## src/rtl/wb_slave_port_arbiter.sv

```systemverilog
// Round-robin arbiter sharing one Wishbone slave port among NUM_M masters, granting per CYC.
// Grant one edge after request; owner steered combinationally; watchdog ERRs a stalled strobe.
module wb_slave_port_arbiter #(
   parameter int NUM_M      = 4,
   parameter int DATA_WIDTH = 32,
   parameter int ADDR_WIDTH = 32,
   parameter int TIMEOUT    = 255
) (
   input  logic                           clk_i,
   input  logic                           rst_ni,
   input  logic [NUM_M-1:0]               m_cyc_i,
   input  logic [NUM_M-1:0]               m_stb_i,
   input  logic [NUM_M-1:0]               m_we_i,
   input  logic [NUM_M*DATA_WIDTH/8-1:0]  m_sel_i,
   input  logic [NUM_M*ADDR_WIDTH-1:0]    m_adr_i,
   input  logic [NUM_M*DATA_WIDTH-1:0]    m_dat_i,
   output logic [DATA_WIDTH-1:0]          m_dat_o,
   output logic [NUM_M-1:0]               m_ack_o,
   output logic [NUM_M-1:0]               m_err_o,
   output logic                           s_cyc_o,
   output logic                           s_stb_o,
   output logic                           s_we_o,
   output logic [DATA_WIDTH/8-1:0]        s_sel_o,
   output logic [ADDR_WIDTH-1:0]          s_adr_o,
   output logic [DATA_WIDTH-1:0]          s_dat_o,
   input  logic [DATA_WIDTH-1:0]          s_dat_i,
   input  logic                           s_ack_i,
   input  logic                           s_err_i,
   output logic [NUM_M-1:0]               gnt_o
);
   localparam int DW = DATA_WIDTH;
   localparam int AW = ADDR_WIDTH;
   localparam int SW = DATA_WIDTH / 8;
   localparam int IW = $clog2(NUM_M);
   localparam int WW = (TIMEOUT > 0) ? $clog2(TIMEOUT + 1) : 1;

   typedef enum logic {IDLE, OWN} state_e;

   state_e           state_q, state_d;
   logic [NUM_M-1:0] gnt_q, gnt_d;
   logic [IW-1:0]    last_q, last_d;
   logic [WW-1:0]    wd_q, wd_d;
   logic [IW-1:0]    owner, pick;
   logic             owned, own_stb, wd_fire, found;

   always_comb begin
      owner = '0;
      for (int k = 0; k < NUM_M; k++) begin
         if (gnt_q[k]) owner = IW'(k);
      end
   end

   // First requester after the previous owner, wrapping around.
   always_comb begin
      pick  = '0;
      found = 1'b0;
      for (int i = 1; i <= NUM_M; i++) begin
         if (!found && m_cyc_i[(int'(last_q) + i) % NUM_M]) begin
            pick  = IW'((int'(last_q) + i) % NUM_M);
            found = 1'b1;
         end
      end
   end

   assign owned   = (state_q == OWN);
   assign own_stb = owned & m_stb_i[owner];
   assign wd_fire = (TIMEOUT != 0) && own_stb && !s_ack_i && (wd_q == WW'(TIMEOUT));
   assign gnt_o   = gnt_q;

   always_comb begin
      state_d = state_q;
      gnt_d   = gnt_q;
      last_d  = last_q;
      case (state_q)
         IDLE: begin
            if (|m_cyc_i) begin
               state_d = OWN;
               gnt_d   = NUM_M'(1) << pick;
            end
         end
         OWN: begin
            if (!m_cyc_i[owner]) begin
               state_d = IDLE;
               gnt_d   = '0;
               last_d  = owner;
            end
         end
         default: state_d = IDLE;
      endcase
   end

   // Stall counter only advances while the owner keeps an unanswered strobe.
   always_comb begin
      wd_d = '0;
      if ((TIMEOUT != 0) && owned && (state_d == OWN) && own_stb &&
          !s_ack_i && !s_err_i && !wd_fire)
         wd_d = wd_q + 1'b1;
   end

   always_comb begin
      s_cyc_o = 1'b0;
      s_stb_o = 1'b0;
      s_we_o  = 1'b0;
      s_sel_o = '0;
      s_adr_o = '0;
      s_dat_o = '0;
      m_ack_o = '0;
      m_err_o = '0;
      m_dat_o = '0;
      if (owned) begin
         s_cyc_o        = m_cyc_i[owner];
         s_stb_o        = m_stb_i[owner] & ~wd_fire;
         s_we_o         = m_we_i[owner];
         s_sel_o        = m_sel_i[int'(owner)*SW +: SW];
         s_adr_o        = m_adr_i[int'(owner)*AW +: AW];
         s_dat_o        = m_dat_i[int'(owner)*DW +: DW];
         m_ack_o[owner] = s_ack_i & own_stb;
         m_err_o[owner] = (s_err_i & own_stb) | wd_fire;
         m_dat_o        = s_dat_i;
      end
   end

   always_ff @(posedge clk_i or negedge rst_ni) begin
      if (!rst_ni) begin
         state_q <= IDLE;
         gnt_q   <= '0;
         last_q  <= IW'(NUM_M - 1);
         wd_q    <= '0;
      end else begin
         state_q <= state_d;
         gnt_q   <= gnt_d;
         last_q  <= last_d;
         wd_q    <= wd_d;
      end
   end
endmodule

```

## config.mk

```make
export PLATFORM = ihp-sg13g2
export DESIGN_NAME = wb_slave_port_arbiter
export DESIGN_NICKNAME = d
export VERILOG_FILES = /design/src/rtl/wb_slave_port_arbiter.sv
export SDC_FILE = /design/constraint.sdc
export NUM_CORES = 1
export LEC_CHECK = 0
export ABC_AREA = 1
export BUFFER_PORTS_ARGS = -buffer_cell sg13g2_buf_2
export CAP_MARGIN = 0
export CORE_MARGIN = 17
export CORE_UTILIZATION = 44
export CTS_BUF_LIST = sg13g2_buf_8
export DETAILED_ROUTE_END_ITERATION = 12
export GPL_TIMING_DRIVEN = 0
export PLACE_DENSITY = 0.88
export SYNTH_ARGS = -nofsm -noshare
export SYNTH_HDL_FRONTEND = slang
export SYNTH_SLANG_ARGS = --single-unit
```

## constraint.sdc

```tcl
create_clock -name clk_i -period 1.8 [get_ports clk_i]
set_input_delay 0.18 -clock clk_i [delete_from_list [all_inputs] [get_ports clk_i]]
set_output_delay 0.18 -clock clk_i [all_outputs]
set_load 0.005 [all_outputs]
```

## ihp-sg13g2_excerpts/config.mk

```make
# Some lines of ihp-sg13g2/config.mk
# The design's config.mk overrides what is set with ?=.
export DONT_USE_CELLS += \
sg13g2_lgcp_1 \
sg13g2_sighold \
sg13g2_slgcp_1 \
sg13g2_dfrbp_2
export CORE_MARGIN ?= 17.5
export PLACE_DENSITY ?= 0.65
export MIN_ROUTING_LAYER    ?= Metal2
export MAX_ROUTING_LAYER    ?= Metal5
```

## ihp-sg13g2_excerpts/tech.lef

```lef
# Some lines of ihp-sg13g2/lef/sg13g2_tech.lef
LAYER Metal2
  TYPE ROUTING ;
  DIRECTION VERTICAL ;
  PITCH 0.48 ;
  WIDTH 0.20 ;
END Metal2
LAYER Metal3
  TYPE ROUTING ;
  DIRECTION HORIZONTAL ;
  PITCH 0.42 ;
  WIDTH 0.20 ;
END Metal3
LAYER Metal4
  TYPE ROUTING ;
  DIRECTION VERTICAL ;
  PITCH 0.48 ;
  WIDTH 0.20 ;
END Metal4
LAYER Metal5
  TYPE ROUTING ;
  DIRECTION HORIZONTAL ;
  PITCH 0.42 ;
  WIDTH 0.20 ;
END Metal5
# Some lines of ihp-sg13g2/lef/sg13g2_stdcell.lef
SITE CoreSite
  CLASS CORE ;
  SIZE 0.48 BY 3.78 ;
END CoreSite
```

## ihp-sg13g2_excerpts/setRC.tcl

```tcl
# Some lines of ihp-sg13g2/setRC.tcl
# kohm/um and pF/um, for estimates until the routed wires are extracted.
set_layer_rc -layer Metal2 -resistance 2.53519E-03 -capacitance 1.69121E-04
set_layer_rc -layer Metal3 -resistance 1.54329E-03 -capacitance 1.82832E-04
set_layer_rc -layer Metal4 -resistance 6.31424E-04 -capacitance 1.66454E-04
set_layer_rc -layer Metal5 -resistance 6.84051E-04 -capacitance 8.57431E-05
set_wire_rc -signal -resistance 2.07259E-03 -capacitance 1.73072E-04
set_wire_rc -clock -resistance 2.48603E-03 -capacitance 1.44812E-04
```

## ihp-sg13g2_excerpts/cells.lib

```liberty
/* An excerpt, not the whole library; the values are those that the flow read. It holds, for a
   selection of cell families, the type with the most instances after synthesis of the first run. It
   also covers part of the worst setup path after layout of the first run. Delay tables are given
   for some arcs of that path. Further tables are examples, with their first few index points only.
   Everything else is left out. */
/* ihp-sg13g2/lib/sg13g2_stdcell_typ_1p20V_25C.lib */
library (sg13g2_stdcell_typ_1p20V_25C) {
  delay_model : table_lookup;
  capacitive_load_unit (1,pf);
  leakage_power_unit : "1pW";
  time_unit : "1ns";
  voltage_unit : "1V";
  nom_temperature : 25;
  nom_voltage : 1.2;
  operating_conditions (sg13g2_stdcell_typ_1p20V_25C) {
    process : 1;
    temperature : 25;
    voltage : 1.2;
  }
  power_lut_template (POWER_7x7ds1) {
    variable_1 : input_transition_time;
    variable_2 : total_output_net_capacitance;
  }
  lu_table_template (TIMING_DELAY_7x7ds1) {
    variable_1 : input_net_transition;
    variable_2 : total_output_net_capacitance;
  }
  cell (sg13g2_a21oi_1) {
    area : 9.072;
    cell_leakage_power : 114.477;
    pin (Y) {
      direction : "output";
      function : "!((A1*A2)+B1)";
      timing () {
        related_pin : "A1";
        timing_sense : negative_unate;
        timing_type : combinational;
        cell_rise (TIMING_DELAY_7x7ds1) {
          index_1 ("0.0186, 0.0966, 0.174, 0.3294, 0.6408, 1.263, 2.5074");
          index_2 ("0.001, 0.0234, 0.039, 0.0648, 0.108, 0.18, 0.3");
          values ( \
            "0.0469102, 0.178703, 0.268736, 0.417645, 0.666346, 1.08112, 1.77306", \
            "0.0726478, 0.211162, 0.301619, 0.450773, 0.700058, 1.11469, 1.80719", \
            "0.0867366, 0.238452, 0.33006, 0.479457, 0.728737, 1.14493, 1.8359", \
            "0.104241, 0.286579, 0.384197, 0.536899, 0.787412, 1.20277, 1.8944", \
            "0.123357, 0.362764, 0.476565, 0.644055, 0.90416, 1.32262, 2.015", \
            "0.142695, 0.469674, 0.613915, 0.814119, 1.10644, 1.5496, 2.25152", \
            "0.167298, 0.610371, 0.806202, 1.06678, 1.42268, 1.93598, 2.69387" \
          );
        }
      }
      internal_power () {
        related_pin : "B1";
        rise_power (POWER_7x7ds1) {
          index_1 ("0.0186, 0.0966");
          index_2 ("0.001, 0.0234, 0.039");
          values ( \
            "0.00220478, 0.00264468, 0.0026041", \
            "0.00214634, 0.00240001, 0.00244723" \
          );
        }
      }
    }
    pin (A1) {
      direction : "input";
      capacitance : 0.00301392;
    }
    pin (A2) {
      direction : "input";
      capacitance : 0.00304949;
    }
    pin (B1) {
      direction : "input";
      capacitance : 0.00287829;
    }
  }
  cell (sg13g2_buf_1) {
    area : 7.2576;
    pin (X) {
      direction : "output";
      function : "A";
      timing () {
        related_pin : "A";
        timing_sense : positive_unate;
        timing_type : combinational;
        cell_rise (TIMING_DELAY_7x7ds1) {
          index_1 ("0.0186, 0.0966, 0.174, 0.3294, 0.6408, 1.263, 2.5074");
          index_2 ("0.001, 0.0234, 0.039, 0.0648, 0.108, 0.18, 0.3");
          values ( \
            "0.0497009, 0.115315, 0.158891, 0.230819, 0.350969, 0.551218, 0.884669", \
            "0.0829743, 0.149228, 0.192875, 0.26469, 0.385024, 0.585176, 0.91895", \
            "0.103788, 0.170779, 0.214343, 0.286279, 0.406452, 0.606907, 0.940268", \
            "0.132908, 0.202704, 0.246186, 0.317797, 0.437829, 0.63809, 0.971759", \
            "0.172056, 0.249008, 0.292117, 0.363637, 0.483223, 0.683356, 1.01661", \
            "0.224761, 0.315172, 0.358203, 0.429152, 0.5489, 0.747993, 1.08054", \
            "0.295565, 0.406667, 0.45348, 0.525325, 0.64542, 0.845755, 1.1786" \
          );
        }
      }
    }
    pin (A) {
      direction : "input";
      capacitance : 0.00226339;
    }
  }
  cell (sg13g2_inv_1) {
    area : 5.4432;
    cell_leakage_power : 63.0032;
    pin (Y) {
      direction : "output";
      function : "!(A)";
    }
    pin (A) {
      direction : "input";
      capacitance : 0.00286745;
    }
  }
  cell (sg13g2_inv_2) {
    area : 7.2576;
    pin (Y) {
      direction : "output";
      function : "!(A)";
      timing () {
        related_pin : "A";
        timing_sense : negative_unate;
        timing_type : combinational;
        cell_fall (TIMING_DELAY_7x7ds1) {
          index_1 ("0.0186, 0.0966, 0.174, 0.3294, 0.6408, 1.263, 2.5074");
          index_2 ("0.001, 0.0468, 0.078, 0.1296, 0.216, 0.36, 0.6");
          values ( \
            "0.0173028, 0.0716669, 0.106156, 0.163123, 0.258475, 0.417396, 0.68226", \
            "0.0342181, 0.117249, 0.15504, 0.213225, 0.308645, 0.46743, 0.732307", \
            "0.0429622, 0.15119, 0.195612, 0.259395, 0.357625, 0.516723, 0.781222", \
            "0.0539328, 0.201876, 0.259013, 0.336465, 0.4471, 0.613105, 0.878538", \
            "0.0687964, 0.27678, 0.354385, 0.456963, 0.594909, 0.787725, 1.07158", \
            "0.0883517, 0.380479, 0.491683, 0.632519, 0.819937, 1.06572, 1.40555", \
            "0.113438, 0.515765, 0.676644, 0.88139, 1.14059, 1.48104, 1.92428" \
          );
        }
      }
    }
    pin (A) {
      direction : "input";
      capacitance : 0.00567488;
    }
  }
  cell (sg13g2_o21ai_1) {
    area : 9.072;
    cell_leakage_power : 126.64;
    pin (Y) {
      direction : "output";
      function : "!((A1+A2)*B1)";
      internal_power () {
        related_pin : "B1";
        rise_power (POWER_7x7ds1) {
          index_1 ("0.0186, 0.0966, 0.174");
          index_2 ("0.001, 0.0234, 0.039");
          values ( \
            "0.00172614, 0.00224959, 0.00224182", \
            "0.00156982, 0.00200902, 0.00204874", \
            "0.00172095, 0.00186158, 0.00200056" \
          );
        }
      }
    }
    pin (A1) {
      direction : "input";
      capacitance : 0.00337155;
    }
    pin (A2) {
      direction : "input";
      capacitance : 0.0033406;
    }
    pin (B1) {
      direction : "input";
      capacitance : 0.00320963;
    }
  }
}
```

## Word-level counts from Yosys, hierarchy flattened

Index checks and enable logic that the tools add are counted.

- Register bits after elaboration: 15
- Output and inout bits: 115

- $add $sub $neg: 5
- Magnitude comparators: 6
- Eq/ne operators: 3
- Shifts and indexed selects: 4
- Muxes and demuxes: 46
- Bitwise gates (word level): 14
- Reduce and logical (&&, ||, !) cells: 24

Operators with widths:

| operator | count |
|---|---|
| $shiftx 128x8->32 | 2 |
| $mux 32 | 3 |
| $mux 1 | 21 |
| $mux 4 | 5 |
| $lt 3x4->1 const B | 4 |
| $shiftx 16x5->4 | 1 |
| $bmux 1 s2 | 7 |
| $mux 2 | 6 |
| $logic_and 1x1->1 | 11 |
| $add 8x1->8 const B | 1 |
| $and 4x4->4 | 2 |
| $eq 8x8->1 const B | 1 |
| $mux 8 | 1 |
| $pmux 4 s2 | 1 |
| $reduce_or 2->1 | 4 |
| $logic_not 1->1 | 6 |
| $add 2x1->2 const B | 2 |
| $add 2x2->2 const B | 2 |
| $and 1x1->1 | 4 |
| $and 1x1->1 const A | 4 |
| $ne 2x2->1 const B | 2 |
| $reduce_and 2->1 | 2 |
| $reduce_or 4->1 | 1 |
| $shl 1x2->4 const A | 1 |
| other kinds (6) | 8 |

## Longest topological paths before layout

Gate-level depths: netlist of the first run.

- Word-level depth: 19
- Depth in mapped cells: 12

## Worst setup path before layout of the first run

OpenSTA, ideal clock, no wires.

- Kind: register -> register
- Start: register gnt_q[3] (netlist: gnt_o[3])
- End: register wd_q[2]
- Data arrival time: 956 ps
- Data required time: 1675 ps
- Setup slack: 719 ps
- Stages on the path, launching flop included: 12
- Path through: dfrbpq_1 buf_8 nor2_2 buf_4 a21oi_1 o21ai_1 nand2_1 nand3_1 nor2_2 nand2b_2 buf_8 nor3_2

- Cells in the longest elaborated chain, start to end: 11
- Elaborated cells on any way between the ends: 17
- Classes of those cells: mux (8); bitwise (1); reduce/logical (8)

Ends and longest elaborated chain:

| what | line | text |
|---|---|---|
| start, declared | 40 | `logic [NUM_M-1:0] gnt_q, gnt_d;` |
| start signal, assigned | 131 | `gnt_q <= gnt_d;` |
| $mux 2 (*) | 49 | `if (gnt_q[k]) owner = IW'(k);` |
| $bmux 1 s2 | 82 | `if (!m_cyc_i[owner]) begin` |
| $mux 1 (not written as such) | 82 |  |
| $mux 1 | 82 |  |
| $pmux 1 s2 | 74 | `case (state_q)` |
| $logic_and 1x1->1 (3 in series) | 95 | `if ((TIMEOUT != 0) && owned && (state_d == OWN) && own_stb &&` |
| $logic_and 1x1->1 | 96 | `!s_ack_i && !s_err_i && !wd_fire)` |
| $logic_and 1x1->1 (*) | 96 |  |
| $mux 8 (*) | 95 |  |
| via wd_d[2] | 42 | `logic [WW-1:0] wd_q, wd_d;` |
| end signal, assigned | 133 | `wd_q <= wd_d;` |
| end, declared | 42 |  |

The timed path passes the listed nets; every way through them passes the cells marked *. The select of a mux whose other input is x is not followed.
A chain may end at the register's enable or synchronous reset.

## Worst setup path in the final report of the first run

- Start: register gnt_q[3] (netlist: gnt_o[3])
- End: output s_adr_o[4]

- Cells in the longest elaborated chain, start to end: 3

Ends and longest elaborated chain:

| what | line | text |
|---|---|---|
| $mux 2 | 49 |  |
| $shiftx 128x8->32 | 115 | `s_adr_o = m_adr_i[int'(owner)*AW +: AW];` |
| $mux 32 | 110 | `if (owned) begin` |
| end, declared | 24 | `output logic [ADDR_WIDTH-1:0] s_adr_o,` |

No other way between the ends.

## The excerpt's cells in the synthesized netlist of the first run

Instances and area:

| cell type | count | area (um^2) |
|---|---|---|
| a21oi_1 | 214 | 1941.4 |
| inv_1 | 190 | 1034.2 |
| o21ai_1 | 145 | 1315.4 |
| buf_1 | 54 | 391.9 |
| inv_2 | 2 | 14.5 |
| types not in the excerpt (23) | 177 | 2133.7 |
| total | 782 | 6831.2 |

## Worst setup path after layout of the first run, arc by arc

Extracted parasitics: loads include the wires, and delays are computed at the effective capacitance, not at the whole load.

- Kind: register -> output
- Launch clock arrival: 0.1380 ns

Arcs:

| cell type | timing arc | transitions | input wire delay (ns) | slew at the input (ns) | fanout | load capacitance (pF) | cell delay (ns) | arrival at the output (ns) |
|---|---|---|---|---|---|---|---|---|
| dfrbpq_1 | CLK->Q | rise->rise | 0.0000 | 0.0234 | 2 | 0.0184 | 0.2092 | 0.3472 |
| buf_8 | A->X | rise->rise | 0.0003 | 0.0824 | 3 | 0.0183 | 0.0936 | 0.4411 |
| buf_4 | A->X | rise->rise | 0.0003 | 0.0253 | 8 | 0.0532 | 0.1168 | 0.5581 |
| inv_2 | A->Y | rise->fall | 0.0004 | 0.0676 | 5 | 0.0235 | 0.0632 | 0.6217 |
| nand2_1 | B->Y | fall->rise | 0.0003 | 0.0502 | 1 | 0.0051 | 0.0500 | 0.6720 |
| buf_4 | A->X | rise->rise | 0.0000 | 0.0397 | 8 | 0.0416 | 0.1151 | 0.7871 |
| buf_2 | A->X | rise->rise | 0.0008 | 0.0566 | 3 | 0.0136 | 0.0937 | 0.8816 |
| buf_4 | A->X | rise->rise | 0.0001 | 0.0394 | 8 | 0.0458 | 0.1181 | 0.9998 |
| buf_1 | A->X | rise->rise | 0.0011 | 0.0607 | 3 | 0.0147 | 0.1080 | 1.1089 |
| buf_4 | A->X | rise->rise | 0.0002 | 0.0685 | 8 | 0.0481 | 0.1358 | 1.2449 |
| o21ai_1 | A2->Y | rise->fall | 0.0004 | 0.0636 | 1 | 0.0068 | 0.0791 | 1.3244 |
| a21oi_1 | A1->Y | fall->rise | 0.0001 | 0.0609 | 1 | 0.0094 | 0.1115 | 1.4360 |
| buf_2 | A->X | rise->rise | 0.0002 | 0.1048 | 1 | 0.0114 | 0.1122 | 1.5484 |

- Data arrival time: 1.5487 ns
- Data required time: 1.6200 ns
- Setup slack: 0.0713 ns

==> metrics.txt, run 1 <==
# TYPE chip_impl_metric gauge
chip_impl_info{name="clock_tree.root_cell",value="buf_8"} 1
chip_impl_metric{name="layout-area-overhead-vs-synth",unit="%"} 68.1
chip_impl_metric{name="number_of_vias_in_the_routed_layout",unit=""} 7167
chip_impl_metric{name="fanout_violations",unit=""} 0
chip_impl_metric{name="data_arrival_time_of_the_critical_path",unit="ns"} 1.55
chip_impl_metric{name="die_width",unit="um"} 159
chip_impl_metric{name="floorplan.io_pins",unit=""} 435
chip_impl_metric{name="htreeDepth",unit=""} 2
chip_impl_metric{name="route.metal3.wl",unit="mm"} 15.6
chip_impl_metric{name="share_clk_of_total_power",unit="%"} 5.8
chip_impl_metric{name="vias_in_the_first_global_route",unit=""} 6693
chip_impl_metric{name="cts_post_setup_buffers_inserted",unit=""} 0
chip_impl_metric{name="die_h",unit="um"} 159
chip_impl_metric{name="yosysWarningCount",unit=""} 1
chip_impl_metric{name="finalHoldViolCount",unit=""} 0
chip_impl_metric{name="drtAntennaViolNets",unit=""} 0
chip_impl_metric{name="initialDrtViolationCount",unit=""} 450
chip_impl_info{name="topRoutingLayerUsed",value="Metal5"} 1
chip_impl_metric{name="clkSinkCount",unit=""} 15
chip_impl_metric{name="worst_reg_to_reg_cells",unit=""} 13
chip_impl_metric{name="swShare",unit="%"} 51.0
chip_impl_metric{name="grt_start_max_net_pins",unit=""} 9
chip_impl_metric{name="clock_skew",unit="ns"} 0.00206
chip_impl_info{name="hp-class",value="reg2reg"} 1
chip_impl_metric{name="power.combinational.fraction",unit="%"} 83.2
chip_impl_metric{name="worstPathRequired",unit="ns"} 1.62
chip_impl_metric{name="placement_cell_area",unit="um^2"} 11200
chip_impl_metric{name="synth_cell_types",unit=""} 28
chip_impl_metric{name="antenna_cells_inserted",unit=""} 0
chip_impl_metric{name="max-clock-path-buffers",unit=""} 2
chip_impl_metric{name="post-route-cell-area",unit="um^2"} 11500
chip_impl_metric{name="finalNetCount",unit=""} 1605
chip_impl_metric{name="powerDensity",unit="nW/um^2"} 454
chip_impl_metric{name="postCtsHoldBufs",unit=""} 0
chip_impl_metric{name="core",unit="um^2"} 15000
chip_impl_metric{name="count_of_input_and_output_buffers",unit=""} 434
chip_impl_metric{name="global_route.usage.total",unit="%"} 17.4
chip_impl_metric{name="grt_overflow",unit=""} 0
chip_impl_metric{name="ir_worst_vdd",unit="mV"} 18.5
chip_impl_metric{name="switching_power",unit="mW"} 2.66
chip_impl_metric{name="ys_seq_area_share",unit="%"} 10.8
chip_impl_metric{name="fmax",unit="MHz"} 578
chip_impl_metric{name="p_seq_share",unit="%"} 11.0
chip_impl_metric{name="insertion_delay_of_the_later_clocked_pin_in_the_worst_skew_pair",unit="ns"} 0.14
chip_impl_metric{name="routed_wire_length_per_instance",unit="um"} 26.8
chip_impl_metric{name="syn_area_per_cell",unit="um^2"} 8.74
chip_impl_metric{name="period_minus_slack",unit="ns"} 1.73
chip_impl_metric{name="gp_congestion",unit=""} 0.676
chip_impl_metric{name="number_of_detailed_route_iterations_in_the_first_pass",unit=""} 5
chip_impl_info{name="critPathKind",value="reg2out"} 1
chip_impl_metric{name="cts-buffers-inserted",unit=""} 5
chip_impl_metric{name="detailed_place_hpwl",unit="mm"} 30.3
chip_impl_metric{name="cell_internal_pwr",unit="mW"} 2.56
chip_impl_metric{name="std_cell_rows",unit=""} 32
chip_impl_metric{name="tap_cells",unit=""} 0
chip_impl_metric{name="leakagePower",unit="nW"} 297
chip_impl_metric{name="drive_above_1_share",unit="%"} 37.5
chip_impl_metric{name="relSlewSlack",unit="%"} 90.9
chip_impl_metric{name="timing.setup.tns",unit="ns"} 0
chip_impl_metric{name="synthesis.instances",unit=""} 782
chip_impl_metric{name="crit_path_max_fanout",unit=""} 8
chip_impl_metric{name="total_of_flip_flops_plus_latches_after_synthesis",unit=""} 15
chip_impl_info{name="start_kind",value="flip-flop"} 1
chip_impl_metric{name="die_area",unit="um^2"} 25200
chip_impl_metric{name="slew_violations",unit=""} 0
chip_impl_metric{name="synth_nets",unit=""} 1102
chip_impl_info{name="cts_tree",value="built"} 1
chip_impl_metric{name="synth.cell_area",unit="um^2"} 6830
chip_impl_info{name="result_of_the_run",value="finished clean"} 1
chip_impl_metric{name="grt_antenna_before_repair",unit=""} 0
chip_impl_metric{name="via_per_inst",unit=""} 5.58
chip_impl_metric{name="max-cap-violations",unit=""} 0
chip_impl_metric{name="post-route-drc-count",unit=""} 0
chip_impl_metric{name="metal2_length",unit="mm"} 16.6
chip_impl_metric{name="worst_setup_hold_path_clk_slew",unit="ns"} 0.02
chip_impl_metric{name="wl_metal4",unit="mm"} 2.21
chip_impl_metric{name="totalWireLength",unit="mm"} 34.4
chip_impl_metric{name="start_util",unit="%"} 45.4
chip_impl_metric{name="worst_slew_pin_slew",unit="ns"} 0.228
chip_impl_metric{name="finalSetupViolCount",unit=""} 0
chip_impl_metric{name="worst_hold_path.num_cells",unit=""} 2
chip_impl_metric{name="global_route_wire_length_before_repair",unit="mm"} 49.9
chip_impl_metric{name="post-route-period-util",unit="%"} 96.0
chip_impl_info{name="setup.worst_path.end_class",value="output pin"} 1
==> state kept, by name, summed over array words and instances, names as in the netlist <==
signal  flops
gnt_o       4
last_q      2
owned       1
wd_q        8
==> worst paths after layout <==
path / startpoint / end / slack, ns
worst max-delay path: gnt_o[3]$_DFFE_PN0P_ / s_adr_o[4] / 0.07
worst min-delay path: wd_q[7]$_DFF_PN0_ / wd_q[7]$_DFF_PN0_ / 0.30
worst max register to register: gnt_o[3]$_DFFE_PN0P_ / wd_q[4]$_DFF_PN0_ / 0.35
worst min register to register: wd_q[7]$_DFF_PN0_ / wd_q[7]$_DFF_PN0_ / 0.30
max in group asynchronous: rst_ni / wd_q[6]$_DFF_PN0_ / 1.31
min in group asynchronous: rst_ni / gnt_o[2]$_DFFE_PN0P_ / 0.43
==> through the flow <==
stage	hold slack, ns	utilization (%)	total power [mW]	std cells	worst slack [ns]
2_1_floorplan	0.266	-	2.70	782	0.719
3_3_place_gp	0.287	71.6	4.40	1216	0.417
3_5_place_dp	0.293	74.6	4.70	1278	-0.129
4_1_cts	0.300	75.7	5.05	1284	0.0422
5_1_grt	0.303	76.4	5.65	1284	-0.0199
6_report	0.299	76.4	5.21	1284	0.0713
==> metal layers <==
metal,track usage [%],up-vias
Metal1,-,3511
Metal2,42.8,3255
Metal3,28.3,397
Metal4,0.196,4
Metal5,0,-
==> power by group through the flow <==
stage          sequential, mW  clock, mW  combinational, mW
4_1_cts                 0.576      0.302               4.17
5_1_grt                 0.580      0.318               4.75
6_report                0.576      0.300               4.34
2_1_floorplan           0.570          0               2.13
3_5_place_dp            0.580          0               4.12
3_3_place_gp            0.578          0               3.82
==> cell families after synthesis <==
logic type      Yosys count  share of synthesized area [%]
compound gates          361                           48.0
simple gates            148                           17.4
flops                    15                           10.8
xor+xnor                  3                          0.637
buf+inv                 255                           23.2
==> repair_timing <==
item,CTS,global route
gates resized for setup,17,20
pin swaps,0,2
endpoints found under the setup margin,64,50
==> placed cells by master, fill, tap and decap left out, types with 3 or more instances in the layout <==
cell	netlist	routed
nor2b_1	3	3
buf_4	3	14
buf_8	3	11
inv_1	190	191
o21ai_1	145	145
nand2_1	86	86
a21oi_1	214	214
nor3_1	4	4
nor2_2	4	4
buf_2	2	442
nand3_1	11	11
nor2_1	28	28
dfrbpq_1	15	15
buf_1	54	96
nor3_2	4	4
==> worst max-delay path: stages (launching register included) <==
cell and delay (ns):
dfrbpq_1 0.21, buf_8 0.09, buf_4 0.12, inv_2 0.06, nand2_1 0.05, buf_4 0.12, buf_2 0.09, buf_4 0.12
buf_1 0.11, buf_4 0.14, o21ai_1 0.08, a21oi_1 0.11, buf_2 0.11
==> cell type report <==
| type | count | area, um^2 |
|---|---|---|
| Buffer | 62 | 541 |
| Clock buffer | 5 | 118 |
| Fill cell | 815 | 3560 |
| Sequential cell | 15 | 735 |
| Multi-Input combinational cell | 512 | 4510 |
| Timing Repair Buffer | 496 | 4510 |
| Clock inverter | 1 | 5.44 |
| Inverter | 193 | 1060 |
==> Yosys cell counts <==
master	number	area, um^2
a21oi_1	214	1940
inv_1	190	1030
o21ai_1	145	1320
nand2_1	86	624
buf_1	54	392
nor2_1	28	203
dfrbpq_1	15	735
nand3_1	11	99.8
nor2_2	4	43.5
nor3_1	4	36.3
nor3_2	4	65.3
buf_4	3	43.5
buf_8	3	70.8
nor2b_1	3	27.2
buf_2	2	18.1
inv_2	2	14.5
nand2_2	2	21.8
xnor2_1	2	29.0
a21o_1	1	12.7
a22oi_1	1	10.8
and2_1	1	9.07
inv_4	1	10.9
nand2b_1	1	9.07
nand2b_2	1	14.5
nand4_1	1	10.9
nor2b_2	1	12.7
nor4_1	1	10.9
xor2_1	1	14.5
Note: power is estimated with default switching activity, not from simulation.
==> run 2: changes to the inputs <==
CORE_UTILIZATION = 40   (was 44)
PLACE_DENSITY = 0.8   (was 0.88)
clock period = 1.9 ns   (was 1.8 ns; I/O delays follow)
==> metrics.txt, run 2 (same netlist as run 1, synthesis figures left out) <==
# TYPE chip_impl_metric gauge
chip_impl_metric{name="number_of_flip_flops_in_the_largest_register",unit=""} 8
chip_impl_metric{name="grt_antenna_before_repair",unit=""} 0
chip_impl_metric{name="layout-area-overhead-vs-synth",unit="%"} 67.2
chip_impl_metric{name="core",unit="um^2"} 16700
chip_impl_metric{name="leakagePower",unit="nW"} 392
chip_impl_info{name="setup.worst_path.end_class",value="output pin"} 1
chip_impl_metric{name="finalSetupViolCount",unit=""} 0
chip_impl_metric{name="fmax",unit="MHz"} 568
chip_impl_metric{name="die_width",unit="um"} 165
chip_impl_metric{name="crit_path_max_fanout",unit=""} 8
chip_impl_metric{name="routed_wire_length_per_instance",unit="um"} 26.8
chip_impl_metric{name="finalHoldViolCount",unit=""} 0
chip_impl_metric{name="cts-buffers-inserted",unit=""} 5
chip_impl_metric{name="hold_slack",unit="ns"} 0.294
chip_impl_info{name="top_register",value="wd_q"} 1
chip_impl_metric{name="initialDrtViolationCount",unit=""} 531
chip_impl_info{name="commonest_non_fill_non_tap_cell_in_the_layout",value="buf_2"} 1
chip_impl_metric{name="max-cap-violations",unit=""} 0
chip_impl_metric{name="std_cell_rows",unit=""} 34
chip_impl_metric{name="tap_cells",unit=""} 0
chip_impl_metric{name="grt_overflow",unit=""} 0
chip_impl_metric{name="detailed_place_hpwl",unit="mm"} 30.3
chip_impl_metric{name="worst_slew_pin_slew",unit="ns"} 0.242
chip_impl_info{name="crit_path_top_delay_cell",value="dfrbpq_1"} 1
chip_impl_metric{name="fanout_violations",unit=""} 0
chip_impl_metric{name="clock_skew",unit="ns"} 0.00113
chip_impl_metric{name="cell_internal_pwr",unit="mW"} 2.37
chip_impl_metric{name="ir_worst_vdd",unit="mV"} 10.5
chip_impl_metric{name="drtAntennaViolNets",unit=""} 0
chip_impl_info{name="critPathKind",value="reg2out"} 1
chip_impl_metric{name="placement_cell_area",unit="um^2"} 11200
chip_impl_metric{name="die_h",unit="um"} 165
chip_impl_metric{name="post-route-period-util",unit="%"} 92.6
chip_impl_metric{name="antenna_cells_inserted",unit=""} 0
chip_impl_metric{name="count_of_input_and_output_buffers",unit=""} 434
chip_impl_metric{name="share_clk_of_total_power",unit="%"} 5.8
chip_impl_metric{name="htreeDepth",unit=""} 2
chip_impl_info{name="cts_tree",value="built"} 1
chip_impl_metric{name="slew_violations",unit=""} 0
chip_impl_metric{name="filler_cell_count",unit=""} 1014
chip_impl_metric{name="power.combinational.fraction",unit="%"} 83.2
chip_impl_metric{name="worstPathBufferInverterCount",unit=""} 9
chip_impl_metric{name="max-clock-path-buffers",unit=""} 2
chip_impl_metric{name="postCtsHoldBufs",unit=""} 0
chip_impl_metric{name="clkSinkCount",unit=""} 15
chip_impl_metric{name="totalWireLength",unit="mm"} 34.4
chip_impl_metric{name="start_util",unit="%"} 40.9
chip_impl_metric{name="switching_power",unit="mW"} 2.53
chip_impl_info{name="clock_tree.root_cell",value="buf_8"} 1
chip_impl_metric{name="worst_setup_hold_path_clk_slew",unit="ns"} 0.02
chip_impl_metric{name="critPathMaxStageDelay",unit="ns"} 0.20
chip_impl_metric{name="swShare",unit="%"} 51.6
chip_impl_metric{name="vias_in_the_first_global_route",unit=""} 6786
chip_impl_metric{name="global_route.usage.total",unit="%"} 16.1
chip_impl_info{name="timing.critical_path.cells",value="buf_8 > buf_4 > inv_2 > nand2_1 > buf_4 > buf_2 > buf_2 > buf_1 > buf_4 > o21ai_1 > a21oi_2 > buf_2"} 1
chip_impl_info{name="start_kind",value="flip-flop"} 1
chip_impl_metric{name="post-route-cell-area",unit="um^2"} 11400
chip_impl_metric{name="finalNetCount",unit=""} 1607
chip_impl_metric{name="p_seq_share",unit="%"} 11.1
chip_impl_metric{name="path_depth",unit=""} 12
chip_impl_metric{name="die_area",unit="um^2"} 27100
chip_impl_metric{name="wl_metal4",unit="mm"} 2.32
chip_impl_metric{name="floorplan.io_pins",unit=""} 435
chip_impl_metric{name="worst_hold_path.num_cells",unit=""} 1
chip_impl_metric{name="drive_above_1_share",unit="%"} 37.4
chip_impl_metric{name="relSlewSlack",unit="%"} 90.4
chip_impl_metric{name="grt_start_max_net_pins",unit=""} 9
chip_impl_metric{name="number_of_vias_in_the_routed_layout",unit=""} 7095
chip_impl_metric{name="powerDensity",unit="nW/um^2"} 429
chip_impl_info{name="layout.cells.most_common_list",value="buf_2 (448), a21oi_1 (213), inv_1 (191), o21ai_1 (145), buf_1 (101)"} 1
chip_impl_metric{name="route.metal3.wl",unit="mm"} 15.5
chip_impl_metric{name="worst_reg_to_reg_cells",unit=""} 13
chip_impl_metric{name="post-route-drc-count",unit=""} 0
chip_impl_metric{name="via_per_inst",unit=""} 5.52
chip_impl_metric{name="metal2_length",unit="mm"} 16.6
chip_impl_metric{name="data_arrival_time_of_the_critical_path",unit="ns"} 1.57
chip_impl_metric{name="gp_congestion",unit=""} 0.591
chip_impl_metric{name="period_minus_slack",unit="ns"} 1.76
chip_impl_info{name="result_of_the_run",value="finished clean"} 1
chip_impl_metric{name="insertion_delay_of_the_later_clocked_pin_in_the_worst_skew_pair",unit="ns"} 0.14
chip_impl_metric{name="number_of_detailed_route_iterations_in_the_first_pass",unit=""} 5
chip_impl_info{name="timing.critical_path.max_delay_family",value="buffers and inverters"} 1
chip_impl_metric{name="worstPathRequired",unit="ns"} 1.71
chip_impl_metric{name="global_route_wire_length_before_repair",unit="mm"} 48.6
chip_impl_info{name="hp-class",value="reg2reg"} 1
-- run 2: changes by cell type in the layout (fill, tap and decap cells not counted) --
| cell | change |
|---|---|
| a21oi_1 | -1 |
| a21oi_2 | +1 |
| buf_1 | +5 |
| buf_2 | +6 |
| buf_4 | -6 |
| buf_8 | -3 |
| nand2_1 | -1 |
| nand2_2 | +1 |
-- run 2: routing by layer --
metal | global-route usage (%) | vias to the layer above | part of all wire (%)
Metal1 | - | 3512 | -
Metal2 | 39.3 | 3234 | 48
Metal3 | 26.1 | 338 | 45
Metal4 | 0.255 | 11 | 6.7
Metal5 | 0 | - | 0.13
-- run 2: metrics by stage --
step | TNS [ns] | utilization [%] | setup slack (ns) | power, mW | std cells
floorplan | 0 | - | 0.809 | 2.56 | 782
global placement | 0 | 64.4 | 0.466 | 4.20 | 1216
detailed placement | -0.804 | 67.1 | -0.107 | 4.48 | 1278
CTS | 0 | 67.9 | 0.0121 | 4.79 | 1284
global route | -0.00776 | 68.3 | -0.00776 | 5.33 | 1286
finish | 0 | 68.3 | 0.141 | 4.90 | 1286
-- run 2: what timing repair did --
action | CTS | global route
setup buffers | 0 | 2
pin swaps | 0 | 1
resized for setup | 9 | 14
endpoints found under the setup margin | 63 | 53
gates cloned | 0 | 0
-- run 2: final cells by class --
cell class	instances	area [um^2]	share of cell area (%)
multi-input cells	512	4520	39.6
clock inverters	1	5.44	0.0476
flip-flops and latches	15	735	6.43
plain buffers	62	528	4.62
inverters	193	1060	9.28
clock buffers	5	118	1.03
repair buffers	498	4460	39.0
-- run 2: final timing paths --
kind                                 startpoint  slack (ns)              endpoint
min reg2reg                   wd_q[0]$_DFF_PN0_        0.29     wd_q[0]$_DFF_PN0_
min in group asynchronous                rst_ni        0.48  gnt_o[1]$_DFFE_PN0P_
min                           wd_q[0]$_DFF_PN0_        0.29     wd_q[0]$_DFF_PN0_
max in group asynchronous                rst_ni        1.14     wd_q[0]$_DFF_PN0_
max                        gnt_o[3]$_DFFE_PN0P_        0.14            s_adr_o[9]
max reg2reg                gnt_o[3]$_DFFE_PN0P_        0.40     wd_q[4]$_DFF_PN0_
-- run 2: power by group through the flow --
stage	Sequential [mW]	Clock [mW]	Combinational, mW
after floorplan	0.540	0	2.02
after detailed placement	0.545	0	3.93
after global routing	0.546	0.303	4.48
after CTS	0.542	0.288	3.96
after global placement	0.544	0	3.65
final	0.542	0.282	4.07
